[src/rtl/button_rotator_pkg.sv]
// Shared types and parameter derivations for the button_rotator slice.
package button_rotator_pkg;

  localparam int PATTERN_W = 8;

  typedef enum logic [1:0] {
    CMD_NONE,
    CMD_LEFT,
    CMD_RIGHT,
    CMD_LOAD
  } cmd_e;

  function automatic int db_cycles(input int clk_freq, input int debounce_ms);
    return (clk_freq / 1000) * debounce_ms;
  endfunction

  function automatic int repeat_delay(input int clk_freq);
    return clk_freq / 2;
  endfunction

  function automatic int repeat_period(input int clk_freq);
    return clk_freq / 4;
  endfunction

endpackage

[src/rtl/button_rotator_debounce_cell.sv]
// One active-low button: 2-FF synchronizer, stability counter, debounced state
// and a one-cycle press pulse on the debounced 1->0 transition.
// Exposes the debounced held state when BUTTON_ROTATOR_AUTO_REPEAT_EN is defined.
module debounce_cell #(
  parameter int DB_CYCLES = 4
) (
  input  logic clk,
  input  logic rst_n,
  input  logic btn_n,
`ifdef BUTTON_ROTATOR_AUTO_REPEAT_EN
  output logic held,
`endif
  output logic press
);

  localparam int CNT_W = $clog2(DB_CYCLES + 1);
  localparam logic [CNT_W-1:0] CNT_LAST = CNT_W'(DB_CYCLES - 1);

  logic             sync1, sync2;
  logic             stable, stable_d;
  logic [CNT_W-1:0] cnt;
  logic [1:0]       warm;
  logic             armed;

  // A press is only honoured once a released level has been seen after reset,
  // so a button held through reset release needs a fresh press to pulse.
  always_ff @(posedge clk or negedge rst_n) begin
    if (!rst_n) begin
      sync1    <= 1'b1;
      sync2    <= 1'b1;
      stable   <= 1'b1;
      stable_d <= 1'b1;
      cnt      <= '0;
      warm     <= '0;
      armed    <= 1'b0;
      press    <= 1'b0;
    end else begin
      sync1    <= btn_n;
      sync2    <= sync1;
      warm     <= {warm[0], 1'b1};
      stable_d <= stable;
      if (sync2 == stable) begin
        cnt <= '0;
      end else if (cnt == CNT_LAST) begin
        stable <= sync2;
        cnt    <= '0;
      end else begin
        cnt <= cnt + CNT_W'(1);
      end
      if (warm[1] && sync2 && stable) armed <= 1'b1;
      press <= armed & stable_d & ~stable;
    end
  end

`ifdef BUTTON_ROTATOR_AUTO_REPEAT_EN
  assign held = ~stable;
`endif

endmodule

[src/rtl/button_rotator.sv]
// Debounced left/right/load buttons driving an 8-bit rotating LED pattern.
// Optional hold-to-repeat for left/right: define BUTTON_ROTATOR_AUTO_REPEAT_EN.
module button_rotator
  import button_rotator_pkg::*;
#(
  parameter int             CLK_FREQ     = 25_000_000,
  parameter int             DEBOUNCE_MS  = 10,
  parameter logic [7:0]     INIT_PATTERN = 8'h1F
) (
  input  logic                 clk,
  input  logic                 rst_n,
  input  logic                 btn_left_n,
  input  logic                 btn_right_n,
  input  logic                 btn_load_n,
  input  logic [PATTERN_W-1:0] sw,
  output logic [PATTERN_W-1:0] pattern,
  output logic                 press_left,
  output logic                 press_right,
  output logic                 press_load
);

  localparam int DB_CYCLES = db_cycles(CLK_FREQ, DEBOUNCE_MS);

  logic                 db_left, db_right;
  logic [PATTERN_W-1:0] sw_sync1, sw_sync2;
  cmd_e                 cmd;

`ifdef BUTTON_ROTATOR_AUTO_REPEAT_EN
  logic held_left, held_right, held_load;

  debounce_cell #(.DB_CYCLES(DB_CYCLES)) u_db_left (
    .clk(clk), .rst_n(rst_n), .btn_n(btn_left_n), .held(held_left), .press(db_left));
  debounce_cell #(.DB_CYCLES(DB_CYCLES)) u_db_right (
    .clk(clk), .rst_n(rst_n), .btn_n(btn_right_n), .held(held_right), .press(db_right));
  debounce_cell #(.DB_CYCLES(DB_CYCLES)) u_db_load (
    .clk(clk), .rst_n(rst_n), .btn_n(btn_load_n), .held(held_load), .press(press_load));

  localparam int REPEAT_DELAY  = repeat_delay(CLK_FREQ);
  localparam int REPEAT_PERIOD = repeat_period(CLK_FREQ);
  localparam int RW            = $clog2(REPEAT_DELAY + 1);
  localparam logic [RW-1:0] DELAY_LAST  = RW'(REPEAT_DELAY - 1);
  localparam logic [RW-1:0] PERIOD_LAST = RW'(REPEAT_PERIOD - 1);

  logic [1:0]    held, db_press, rep, active, first;
  logic [RW-1:0] rcnt [2];

  assign held     = {held_right, held_left};
  assign db_press = {db_right, db_left};

  // rcnt counts cycles since the last emitted pulse (initial or repeat);
  // the first gap uses REPEAT_DELAY, later gaps REPEAT_PERIOD.
  always_ff @(posedge clk or negedge rst_n) begin
    if (!rst_n) begin
      rep    <= '0;
      active <= '0;
      first  <= '0;
      for (int unsigned i = 0; i < 2; i++) rcnt[i] <= '0;
    end else begin
      for (int unsigned i = 0; i < 2; i++) begin
        if (!held[i]) begin
          rep[i]    <= 1'b0;
          active[i] <= 1'b0;
          first[i]  <= 1'b0;
          rcnt[i]   <= '0;
        end else begin
          rep[i] <= active[i] && (rcnt[i] == (first[i] ? DELAY_LAST : PERIOD_LAST));
          if (db_press[i] || rep[i]) begin
            rcnt[i]   <= RW'(1);
            active[i] <= 1'b1;
            first[i]  <= db_press[i];
          end else if (active[i]) begin
            rcnt[i] <= rcnt[i] + RW'(1);
          end
        end
      end
    end
  end

  assign press_left  = db_left  | rep[0];
  assign press_right = db_right | rep[1];
`else
  debounce_cell #(.DB_CYCLES(DB_CYCLES)) u_db_left (
    .clk(clk), .rst_n(rst_n), .btn_n(btn_left_n), .press(db_left));
  debounce_cell #(.DB_CYCLES(DB_CYCLES)) u_db_right (
    .clk(clk), .rst_n(rst_n), .btn_n(btn_right_n), .press(db_right));
  debounce_cell #(.DB_CYCLES(DB_CYCLES)) u_db_load (
    .clk(clk), .rst_n(rst_n), .btn_n(btn_load_n), .press(press_load));

  assign press_left  = db_left;
  assign press_right = db_right;
`endif

  always_ff @(posedge clk or negedge rst_n) begin
    if (!rst_n) begin
      sw_sync1 <= '0;
      sw_sync2 <= '0;
    end else begin
      sw_sync1 <= sw;
      sw_sync2 <= sw_sync1;
    end
  end

  // Load wins over rotation; simultaneous left+right cancel out.
  always_comb begin
    cmd = CMD_NONE;
    if (press_load)                      cmd = CMD_LOAD;
    else if (press_left && !press_right) cmd = CMD_LEFT;
    else if (press_right && !press_left) cmd = CMD_RIGHT;
  end

  always_ff @(posedge clk or negedge rst_n) begin
    if (!rst_n) begin
      pattern <= INIT_PATTERN;
    end else begin
      unique case (cmd)
        CMD_LOAD:  pattern <= sw_sync2;
        CMD_LEFT:  pattern <= {pattern[PATTERN_W-2:0], pattern[PATTERN_W-1]};
        CMD_RIGHT: pattern <= {pattern[0], pattern[PATTERN_W-1:1]};
        default:   pattern <= pattern;
      endcase
    end
  end

endmodule

[config.mk]
export PLATFORM = ihp-sg13g2
export DESIGN_NAME = button_rotator
export DESIGN_NICKNAME = d
export VERILOG_FILES = /design/src/rtl/button_rotator_pkg.sv /design/src/rtl/button_rotator_debounce_cell.sv /design/src/rtl/button_rotator.sv
export SDC_FILE = /design/constraint.sdc
export NUM_CORES = 1
export LEC_CHECK = 0
export BUFFER_PORTS_ARGS = -buffer_cell sg13g2_buf_4
export CELL_PAD_IN_SITES_DETAIL_PLACEMENT = 2
export CELL_PAD_IN_SITES_GLOBAL_PLACEMENT = 2
export CORE_ASPECT_RATIO = 1.2
export CORE_MARGIN = 20
export CORE_UTILIZATION = 46
export CTS_CLUSTER_SIZE = 4
export DETAILED_ROUTE_END_ITERATION = 10
export PLACE_DENSITY_LB_ADDON = 0.15
export SLEW_MARGIN = 20
export SYNTH_ARGS = -nofsm -noshare
export SYNTH_HDL_FRONTEND = slang
export SYNTH_SLANG_ARGS = --single-unit
[constraint.sdc]
create_clock -name clk -period 3.1 [get_ports clk]
set_input_delay 0.465 -clock clk [delete_from_list [all_inputs] [get_ports clk]]
set_output_delay 0.465 -clock clk [all_outputs]
set_load 0.01 [all_outputs]
# Word-level counts from Yosys, hierarchy flattened
# Cells that the tools add are included.
dict set report totals {
  reg_bits 102
  wordCells 75
}
dict set report op_classes {
  add_sub_neg 3
  eq_ne 9
  muxes 10
  bitwise_logic 12
  n_reduce_logical 14
}
# operator count
set ops {}
lappend ops {{18-bit 2-to-1 mux} 6}
lappend ops {{18-bit by 1-bit adder with 18-bit output (second input constant)} 3}
lappend ops {{18-bit == test (second input constant)} 3}
lappend ops {{8-bit case mux with 3 select lines} 1}
lappend ops {{1-bit logical AND} 8}
lappend ops {{1-bit AND} 6}
lappend ops {{2-bit 2-to-1 mux} 3}
lappend ops {{1-bit NOT} 6}
lappend ops {{2-bit AND reduction} 3}
lappend ops {{2-bit == test (second input constant)} 2}
lappend ops {{1-bit == test} 3}
lappend ops {{3-bit nonzero test} 1}
lappend ops {{2-bit by 1-bit == test with 1-bit output (second input constant)} 1}
lappend ops {{1-bit zero test} 2}

# Depth between registers and ports, before layout
# Gate-level depths: netlist of the first run.
dict set report depth {
  depth_word 7
  ltp_mapped 6
}

# By module
# Synthesis of the first run repeated with hierarchy kept, for this count alone.
dict set report hier_totals {
  hier_cells 393
  area_unflattened_um2 8037.5
}
# mod instances cells_per_inst area_per_inst_um2 seq_area_each_um2
set by_module_without_submodules {}
lappend by_module_without_submodules {debounce_cell 3 110 2166.4 1273.7}
lappend by_module_without_submodules {button_rotator 1 63 1538.3 1175.7}

# Worst setup path before layout of the first run
# No wires, ideal clock.
dict set report synth_path {
  path_type {reg2reg}
  startpoint {register u_db_load.cnt[0]}
  endpoint {register u_db_load.cnt[16]}
  setup_time_ns 0.140
  arrival_time_ns 0.999
  t_required_ns 2.960
  slack_ns 1.961
  stages_incl_launch_ff 5
  synth_period_minus_slack_ns 1.139
  cell_sequence {dfrbpq_1 -> nand4_1 -> nor4_2 -> mux2_1 -> nor4_1}
}
dict set report synth_via {
  elab_chain_len 3
  elab_cells_between_ends 4
  cone_classes {add/sub: 1; eq/ne: 1; mux: 2}
}
# item line_no
set synth_lines {}
lappend synth_lines {{from (decl)} button_rotator_debounce_cell.sv:21} ;# logic [CNT_W-1:0] cnt;
lappend synth_lines {{from (signal assigned)} button_rotator_debounce_cell.sv:48} ;# cnt <= cnt + CNT_W'(1);
lappend synth_lines {{18-bit by 1-bit adder with 18-bit output or 18-bit == test (tied branches)} {button_rotator_debounce_cell.sv:48, button_rotator_debounce_cell.sv:44}}
lappend synth_lines {{18-bit 2-to-1 mux (*)} button_rotator_debounce_cell.sv:44} ;# end else if (cnt == CNT_LAST) begin
lappend synth_lines {{18-bit 2-to-1 mux (*)} button_rotator_debounce_cell.sv:42} ;# if (sync2 == stable) begin
# Mark *: on every way between the ends. The rest lies on a longest branch, timed or not.
# A chain may end at the register's enable or synchronous reset.

# Final worst setup path of the first run
dict set report layout_path {
  startpoint {register u_db_load.cnt[0]}
  endpoint {register u_db_load.cnt[17]}
}
# The elaborated chain is that of the path after synthesis.

==> flow_metrics.tcl, run 1 <==
set metrics [dict create \
    die_x_microns 159 \
    route.detailed.drc 0 \
    htreeDepth 4 \
    slew_headroom 0.840 \
    postPlaceCellArea_sq_um 8230 \
    nFillCells 960 \
    hold_start "sw_sync1[2]" \
    grt_overflow 0 \
    drive_gt1_frac 0.0919 \
    synth_top_area_cell "dfrbpq_1" \
    firstDrtPassIters 4 \
    hold_viol 0 \
    status "finished, violations left" \
    synth_seq_cells 98 \
    power_density_nw_per_um2 325 \
    synth_flop_cell "dfrbpq_1" \
    num_rows 37 \
    synthToLayoutAreaGrowth_pct 16.0 \
    taps 0 \
    fin_skew_ns 0.0112 \
    port_buffers 23 \
    min_path_type "flip-flop to flip-flop" \
    yosysWarnings 1 \
    core_sq_um 16600 \
    dieArea_sq_um 29000 \
    first_global_vias 3220 \
    rr_startpoint "u_db_load.cnt[0]" \
    cts_setup_buffers 0 \
    syn_nets 415 \
    ir_drop_v 0.0107 \
    fin_cells 468 \
    die_y_microns 183 \
    stdcell_area_sq_um 9060 \
    tns_ns 0 \
    clock_latency_ns 0.30 \
    cts_num_sinks 98 \
    globalRouteTotalUtil 0.0623 \
    violations "max-fanout violations" \
    synth_most_common_cell "dfrbpq_1" \
    yosysUniqueCellTypes 29 \
    antenna_left 0 \
    antenna_found_initial 0 \
    routed_wl_microns 12500 \
    startpoint "u_db_load.cnt[0]" \
    clkTransAtPathRegs_ns 0.03 \
    synth-seq-area-share 0.615 \
    routed_via_density 6.41 \
    ys_top_cells_by_area "dfrbpq_1 61%, xnor2_1 4.8%, nor2_1 4.3%" \
    start_kind "flip-flop" \
    cap_violations 0 \
    gp_congestion 0.502 \
    postSynthCellCount 402 \
    cts_hold_buf 0 \
    cts_resized 0 \
    worstPathArrival_ns 1.51 \
    cts_buffer_depth 2 \
    cts_tree "done" \
    setup_viol 0 \
    syn_area_per_cell_sq_um 19.4 \
    initial_core_util 0.471 \
    cts_buffers 17 \
    root_buffer "buf_8" \
    p_leak_nw 513 \
    grt_max_degree 17 \
    wl_per_cell_microns 26.6 \
    fin_crit_sh 0.442 \
    drt_iter0_drc 149 \
    cp-end-kind "flip-flop" \
    dpl.hpwl_microns 9130 \
    tightest_slew_ns 0.401 \
    synth_top_cells_by_count "98 x dfrbpq_1, 46 x nor2_1, 26 x inv_1, 26 x o21ai_1, 26 x xnor2_1" \
    ios 24 \
    synth_top_area_share 0.615 \
    grt_pass1_wl_microns 20900 \
    vias 3001 \
    n_antenna_cell 0 \
    placed_cells 437 \
    syn-cell-area_sq_um 7810 \
    drv_fanout 1 \
    layout.nets 469 \
    worstPathMaxFanout 6 \
    required_ns 3.24 \
    rsz0062_at_grt "false" \
    fmaxAchievable_mhz 731 \
    slew_viol_final 0 \
    fin_crit_ns 1.37 \
    worstSetupPathType "flip-flop to flip-flop" \
]
[where the power goes]
part / total, mW / internal, mW / switching (mW)
clock network: 1.16 / 0.786 / 0.375
registers: 1.73 / 1.72 / 0.0109
logic: 0.0473 / 0.0179 / 0.0293
total: 2.94 / 2.52 / 0.415
[worst max-delay path: stages (launching register included)]
cell      delay, ns
dfrbpq_1       0.25
nand4_1        0.30
nor4_2         0.30
mux2_1         0.23
nor4_1         0.14
[area by class of cell]
cell class | instances | area, sq um | area share
sequential | 98 | 4800 | 0.530
clock inverter | 14 | 76.2 | 0.00841
clock buffer | 17 | 749 | 0.0827
tie | 1 | 7.26 | 0.000801
multi-input combinational | 265 | 2770 | 0.305
inverter | 26 | 142 | 0.0156
timing repair buffer | 47 | 515 | 0.0569
[per-layer routing]
layer	wire length (microns)	up-vias	global-route usage
Metal3	4890	18	0.0852
Metal5	0	-	0
Metal1	-	1585	-
Metal2	7480	1398	0.176
Metal4	92	0	0
[through the flow]
step,setup slack [ns],power (mW),util,hold WS (ns)
after floorplan,1.96,1.76,-,0.184
after global placement,1.62,1.79,0.496,0.185
after detailed placement,1.58,1.79,0.496,0.185
after CTS,1.72,2.96,0.546,0.188
after global routing,1.58,3.01,0.546,0.192
final,1.73,2.94,0.546,0.190
[final timing paths]
check	slack, ns	endpoint	cells past startpoint
max in group asynchronous	1.90	u_db_left.cnt[6]	5
worst max register to register	1.73	u_db_load.cnt[17]	4
worst min-delay path	0.19	sw_sync2[2]	0
min in group asynchronous	0.38	u_db_right.cnt[11]	1
worst max-delay path	1.73	u_db_load.cnt[17]	4
worst min register to register	0.19	sw_sync2[2]	0
[flip-flops by register name (all words and copies together) (netlist names), 8 cells and up]
signal	count
pattern	8
sw_sync1	8
sw_sync2	8
u_db_left.cnt	18
u_db_load.cnt	18
u_db_right.cnt	18
[layout by cell type (no fill, tap or decap), drive strengths merged, types with 4 or more instances in the layout]
| master | instances |
|---|---|
| a21oi | 16 |
| a22oi | 6 |
| and2 | 5 |
| and4 | 5 |
| buf | 64 |
| dfrbpq | 98 |
| inv | 40 |
| mux2 | 7 |
| nand2 | 21 |
| nand3 | 16 |
| nand4 | 16 |
| nor2 | 46 |
| nor2b | 7 |
| nor3 | 14 |
| nor4 | 14 |
| o21ai | 26 |
| or3 | 8 |
| or4 | 4 |
| xnor2 | 26 |
| xor2 | 16 |
[cell families after synthesis]
family | Yosys count | synth area share
buffers and inverters | 38 | 0.0302
AO/OA/AOI/OAI | 52 | 0.0641
other | 1 | 0.000929
flip-flops | 98 | 0.615
XOR/XNOR | 42 | 0.0781
multiplexers | 7 | 0.0163
AND/OR/NAND/NOR | 164 | 0.196
No activity file was read; power rests on OpenSTA's default activity.
==> run 2, diff against run 1 <==
CORE_UTILIZATION = 42   (was 46)
clock period = 1.26 ns   (was 3.1 ns; I/O delays follow)
==> run 2 against run 1 <==
The run still ends with max-fanout violations unresolved. Hold slack got worse by 0.17 ns. Non-clock buffer count is 31 higher. First-iteration DRC count fell by 8.7%. Die area up 7.2%. Critical path depth is 1 higher. Global-route usage barely moved. Sequential share of layout area is 2.0 points lower. Worst setup slack got worse by 1.6 ns. Cell count is 6.6% higher. Via count increased by 5.8%. Largest power group unchanged.
==> flow_metrics.tcl, run 2 (synthesis gave the netlist of run 1 again) <==
set metrics [dict create \
    hold_viol 0 \
    grt_overflow 0 \
    fin_ws_ns 0.0865 \
    cap_violations 0 \
    path_cells "nand4_1 -> buf_1 -> or4_1 -> or3_1 -> a21oi_1" \
    clock_latency_ns 0.30 \
    dpl.hpwl_microns 9580 \
    synthToLayoutAreaGrowth_pct 20.6 \
    layout.nets 500 \
    busiest_layer "Metal2" \
    ir_drop_v 0.00812 \
    fmaxAchievable_mhz 852 \
    cts_buffer_depth 2 \
    rsz0062_at_grt "false" \
    placed_cells 454 \
    whs_ns 0.0156 \
    cts_tree "done" \
    violations "max-fanout violations" \
    wl_per_cell_microns 27.0 \
    num_rows 38 \
    grtUsagemetal3 0.0875 \
    status "finished, violations left" \
    root_buffer "buf_8" \
    critPathSlowestCell "or4_1" \
    start_kind "flip-flop" \
    antenna_left 0 \
    routed_wl_microns 13500 \
    dieArea_sq_um 31200 \
    die_x_microns 164 \
    cts_buffers 17 \
    slowest_delay_ns 0.24 \
    first_global_vias 3454 \
    core_sq_um 17900 \
    nFillCells 1049 \
    ios 24 \
    grt_max_degree 17 \
    seqCellArea_sq_um 4800 \
    drive_gt1_frac 0.0982 \
    worstPathMaxFanout 5 \
    gp_congestion 0.468 \
    wl_metal3_microns 5290 \
    port_buffers 23 \
    required_ns 1.43 \
    fin_util 0.527 \
    slew_viol_final 0 \
    cp-end-kind "flip-flop" \
    n_antenna_cell 0 \
    p_leak_nw 579 \
    wl_metal2_microns 8030 \
    drt_iter0_drc 136 \
    setup_viol 0 \
    dr_wl_metal4_microns 140 \
    dp_slack_ns 0.0543 \
    fin_crit_ns 1.17 \
    grt_pass1_wl_microns 22400 \
    worstPathArrival_ns 1.34 \
    htreeDepth 4 \
    drv_fanout 1 \
    slew_headroom 0.880 \
    initial_core_util 0.437 \
    antenna_found_initial 0 \
    tns_ns 0 \
    die_y_microns 189 \
    globalRouteTotalUtil 0.0619 \
    postPlaceCellArea_sq_um 8390 \
    taps 0 \
    worstSetupPathType "flip-flop to flip-flop" \
    use_metal4 0.000285 \
    use_metal2 0.168 \
    cts_num_sinks 98 \
    fin_crit_sh 0.931 \
    stdcell_area_sq_um 9420 \
    min_path_type "input pin to flip-flop" \
    power_density_nw_per_um2 773 \
    tightest_slew_ns 0.300 \
    fin_cells 499 \
    power_mw 7.28 \
    multi_input_area_sq_um 2780 \
    fin_skew_ns 0.00752 \
    clkTransAtPathRegs_ns 0.03 \
    vias 3175 \
    top_regs "u_db_left.cnt: 18 flops, u_db_load.cnt: 18 flops, u_db_right.cnt: 18 flops" \
    route.detailed.drc 0 \
    mostFrequentLayoutCell "dfrbpq_1" \
    firstDrtPassIters 4 \
    final_cell_mix "98 x dfrbpq_1, 46 x nor2_1, 40 x inv_1" \
    routed_via_density 6.36 \
]
## run 2: cell types whose count changed in the layout (fill, tap and decap cells not counted), moves of 2 or more
cell | previous run | this run
buf_1 | 23 | 39
buf_8 | 1 | 3
dlygate4sd3_1 | 0 | 10
buf_2 | 0 | 4
## run 2: layout make-up
cell class | instances | share of cell area
sequential | 98 | 0.510
multi-input combinational | 265 | 0.295
timing repair buffer | 78 | 0.0917
clock buffer | 17 | 0.0796
inverter | 26 | 0.0150
clock inverter | 14 | 0.00809
tie | 1 | 0.000771
## run 2: path summary, 6_finish.rpt
| kind | startpoint | to | slack, ns | cells after the start |
|---|---|---|---|---|
| worst max-delay path | u_db_left.cnt[1] | u_db_left.cnt[16] | 0.09 | 5 |
| worst min-delay path | btn_right_n | u_db_right.sync1 | 0.02 | 2 |
| worst max register to register | u_db_left.cnt[1] | u_db_left.cnt[16] | 0.09 | 5 |
| worst min register to register | u_db_load.warm[0] | u_db_left.warm[1] | 0.19 | 0 |
| max in group asynchronous | rst_n | u_db_load.cnt[6] | 0.71 | 3 |
| min in group asynchronous | rst_n | u_db_right.cnt[2] | 0.11 | 1 |
## run 2: worst max-delay path: cells and delay by family, from the launching register on
family / cells / cell delay (ns)
AND/OR/NAND/NOR: 3 / 0.60
flip-flops: 1 / 0.23
buffers and inverters: 1 / 0.13
AO/OA/AOI/OAI: 1 / 0.09
## run 2: layer usage
metal   up-vias  part of all wire
Metal3       39              0.39
Metal4        2             0.010
Metal5        -          0.000074
Metal1     1657                 -
Metal2     1477              0.60
## run 2: power by group
part	internal (mW)	switching [mW]	total, mW
Clock	1.93	0.938	2.87
Combinational	0.0681	0.0808	0.149
Sequential	4.23	0.0262	4.26
## run 2: timing repair
item | in CTS | in global routing
setup endpoints to repair | 0 | 13
setup buffers | 0 | 4
resized for setup | 0 | 1
hold endpoints to repair | 10 | 0
hold buffers | 10 | 0
==> run 3, diff against run 2 <==
ABC_AREA = 1   (was default)
CORE_UTILIZATION = 41   (was 42)
==> run 3 against run 2 <==
The run ends with max-fanout violations, negative setup slack unresolved. Fmax down 20%. Clock power up 1%. Sequential cell count unchanged. Via count up 5.8%. Combinational power up 20%. Register-to-register slack worse by 0.30 ns. Cell count up 18%. Wire length up 15%. Global-route usage up 0.84 points. Clock skew up 0.0097 ns.
==> flow_metrics.tcl, run 3 <==
set metrics [dict create \
    status "finished, violations left" \
    violations "max-fanout violations, negative setup slack" \
    synth_most_common_cell "dfrbpq_1" \
    route.detailed.drc 0 \
    die_y_microns 187 \
    synth-seq-area-share 0.653 \
    grt_max_degree 17 \
    n_antenna_cell 0 \
    start_kind "flip-flop" \
    wl_per_cell_microns 26.3 \
    fin_crit_sh 1.17 \
    yosysUniqueCellTypes 24 \
    rr_startpoint "u_db_left.cnt[0]" \
    clkTransAtPathRegs_ns 0.03 \
    worstHoldPathCells 2 \
    synth_top_area_cell "dfrbpq_1" \
    path_cells "nand3_1 -> nor2b_2 -> nand2_2 -> nor2_2 -> nand2_2 -> nor3_2 -> nand2_2 -> nor2b_2 -> nand2_2 -> nor3_2 -> buf_2 -> and2_1 -> nor2_2 -> nor2_1" \
    wl_metal3_microns 5510 \
    holdPathEnd "u_db_right.sync1" \
    timing.critical_path.buf_inv 1 \
    cap_violations 0 \
    slowest_delay_ns 0.19 \
    drive_gt1_frac 0.233 \
    num_rows 38 \
    wl_metal2_microns 9860 \
    slew_viol_final 0 \
    syn-cell-area_sq_um 7360 \
    routed_wl_microns 15400 \
    initial_core_util 0.420 \
    multi_input_area_sq_um 2310 \
    fin_util 0.561 \
    cp-end-kind "flip-flop" \
    slew_headroom 0.902 \
    ys_top_cells_by_area "dfrbpq_1 65%, nor2_1 6.4%, nor3_1 5.6%" \
    grt_overflow 0 \
    drt_iter0_drc 113 \
    firstDrtPassIters 4 \
    first_global_vias 3680 \
    hold_viol 0 \
    worstPathMaxFanout 3 \
    mostFrequentLayoutCell "buf_1" \
    synth_top_area_share 0.653 \
    dr_wl_metal4_microns 87 \
    setup_viol 18 \
    dpl.hpwl_microns 9570 \
    antenna_left 0 \
    clock_latency_ns 0.30 \
    synth_top_cells_by_count "98 x dfrbpq_1, 73 x inv_1, 65 x nor2_1" \
    hold_start "btn_right_n" \
    core_sq_um 17500 \
    min_path_type "input pin to flip-flop" \
    cts_num_sinks 98 \
    yosysWarnings 1 \
    gp_congestion 0.471 \
    syn_nets 424 \
    r2r_cells 14 \
    fmaxAchievable_mhz 678 \
    fin_skew_ns 0.0173 \
    crit_family "simple AND/OR/NAND/NOR gates" \
    dp_slack_ns -0.209 \
    fin_crit_ns 1.47 \
    drv_fanout 1 \
    cts_buffer_depth 2 \
    nFillCells 1029 \
    use_metal2 0.204 \
    p_leak_nw 536 \
    r2r-end "u_db_left.cnt[15]" \
    critPathSlowestCell "dfrbpq_2" \
    root_buffer "buf_8" \
    taps 0 \
    routed_via_density 5.71 \
    grt_pass1_wl_microns 24100 \
    reg2reg_setup_slack_ns -0.21 \
    tightest_slew_ns 0.246 \
    fin_ws_ns -0.215 \
    synthToLayoutAreaGrowth_pct 33.6 \
    rsz0062_at_grt "true" \
    power_density_nw_per_um2 746 \
    synth_flop_cell "dfrbpq_1" \
    use_metal4 0 \
    cp_common_cell "nand2_2" \
    cts_buffers 17 \
    die_x_microns 162 \
    vias 3358 \
    final_cell_mix "98 x buf_1, 88 x dfrbpq_1, 72 x inv_1" \
    top_regs "u_db_left.cnt: 18 flops, u_db_load.cnt: 18 flops, u_db_right.cnt: 18 flops" \
    port_buffers 23 \
    worstSetupPathType "flip-flop to flip-flop" \
    dieArea_sq_um 30300 \
    worstPathArrival_ns 1.65 \
    cts_tree "done" \
    ir_drop_v 0.0102 \
    postSynthCellCount 411 \
    grtUsagemetal3 0.0922 \
    seqCellArea_sq_um 4820 \
    syn_area_per_cell_sq_um 17.9 \
    htreeDepth 4 \
    synth_seq_cells 98 \
    globalRouteTotalUtil 0.0703 \
    required_ns 1.43 \
    ios 24 \
    layout.nets 589 \
    antenna_found_initial 0 \
    busiest_layer "Metal2" \
]
==> run 3: cell count changes in the layout (fill, tap and decap cells not counted), sizes merged, moves of 5 or more <==
cell,before,now
inv,40,87
xor2,16,3
and4,5,0
or3,8,0
nor2,46,67
nor4,14,8
xnor2,26,0
buf,85,158
mux2,7,1
o21ai,26,12
nand2,21,39
nand4,16,8
a21oi,16,4
nor3,14,53
==> run 3: worst max-delay path by stage <==
stage / startpoint / slack [ns] / depth (start not counted) / endpoint
2_1_floorplan: u_db_load.cnt[0] / -0.15 / 10 / u_db_load.cnt[17]
3_3_place_gp: u_db_right.cnt[2] / -0.13 / 10 / u_db_right.cnt[16]
3_5_place_dp: u_db_right.cnt[2] / -0.21 / 10 / u_db_right.cnt[16]
4_1_cts: u_db_right.cnt[2] / -0.15 / 10 / u_db_right.cnt[16]
5_1_grt: u_db_left.cnt[2] / -0.36 / 14 / u_db_left.cnt[17]
6_report: u_db_left.cnt[0] / -0.21 / 14 / u_db_left.cnt[15]
==> run 3: power breakdown <==
group          switching, mW  internal, mW  total, mW
logic                  0.103        0.0757      0.179
registers             0.0168          4.23       4.25
clock network          0.973          1.93       2.91
total                   1.09          6.24       7.34
==> run 3: logic make-up after synthesis <==
kind of cell / count (synthesis) / synth area share
buffers and inverters: 77 / 0.0580
other: 1 / 0.000987
flip-flops: 98 / 0.653
AND/OR/NAND/NOR: 205 / 0.245
AO/OA/AOI/OAI: 26 / 0.0350
XOR/XNOR: 3 / 0.00592
multiplexers: 1 / 0.00247
==> run 3: what timing repair did <==
| action | in CTS | in global routing |
|---|---|---|
| pin swaps | 10 | 17 |
| resized for setup | 37 | 40 |
| hold buffers | 9 | 0 |
| setup endpoints to repair | 15 | 37 |
| setup buffers | 42 | 25 |
| endpoints found under the hold margin | 9 | 0 |
==> run 3: layout make-up <==
cell class / count / area share
timing repair buffer: 150 / 0.146
clock buffer: 17 / 0.0762
sequential: 98 / 0.490
tie: 1 / 0.000738
multi-input combinational: 235 / 0.235
inverter: 73 / 0.0443
clock inverter: 14 / 0.00775
==> run 3: metrics by stage <==
step / hold slack, ns / power, mW / cell area, sq um / TNS (ns) / instances
6_report: 0.0213 / 7.34 / 9830 / -2.31 / 588
5_1_grt: 0.0196 / 7.53 / 9830 / -4.75 / 588
4_1_cts: 0.00803 / 7.35 / 9670 / -1.70 / 589
3_5_place_dp: 0.185 / 4.43 / 8270 / -1.54 / 508
3_3_place_gp: 0.184 / 4.42 / 8270 / -0.661 / 508
2_1_floorplan: 0.184 / 4.32 / 7380 / -0.982 / 411
==> run 3: layer usage <==
metal	share of wire	up-vias
Metal2	0.64	1591
Metal5	0	-
Metal3	0.36	20
Metal1	-	1747
Metal4	0.0056	0
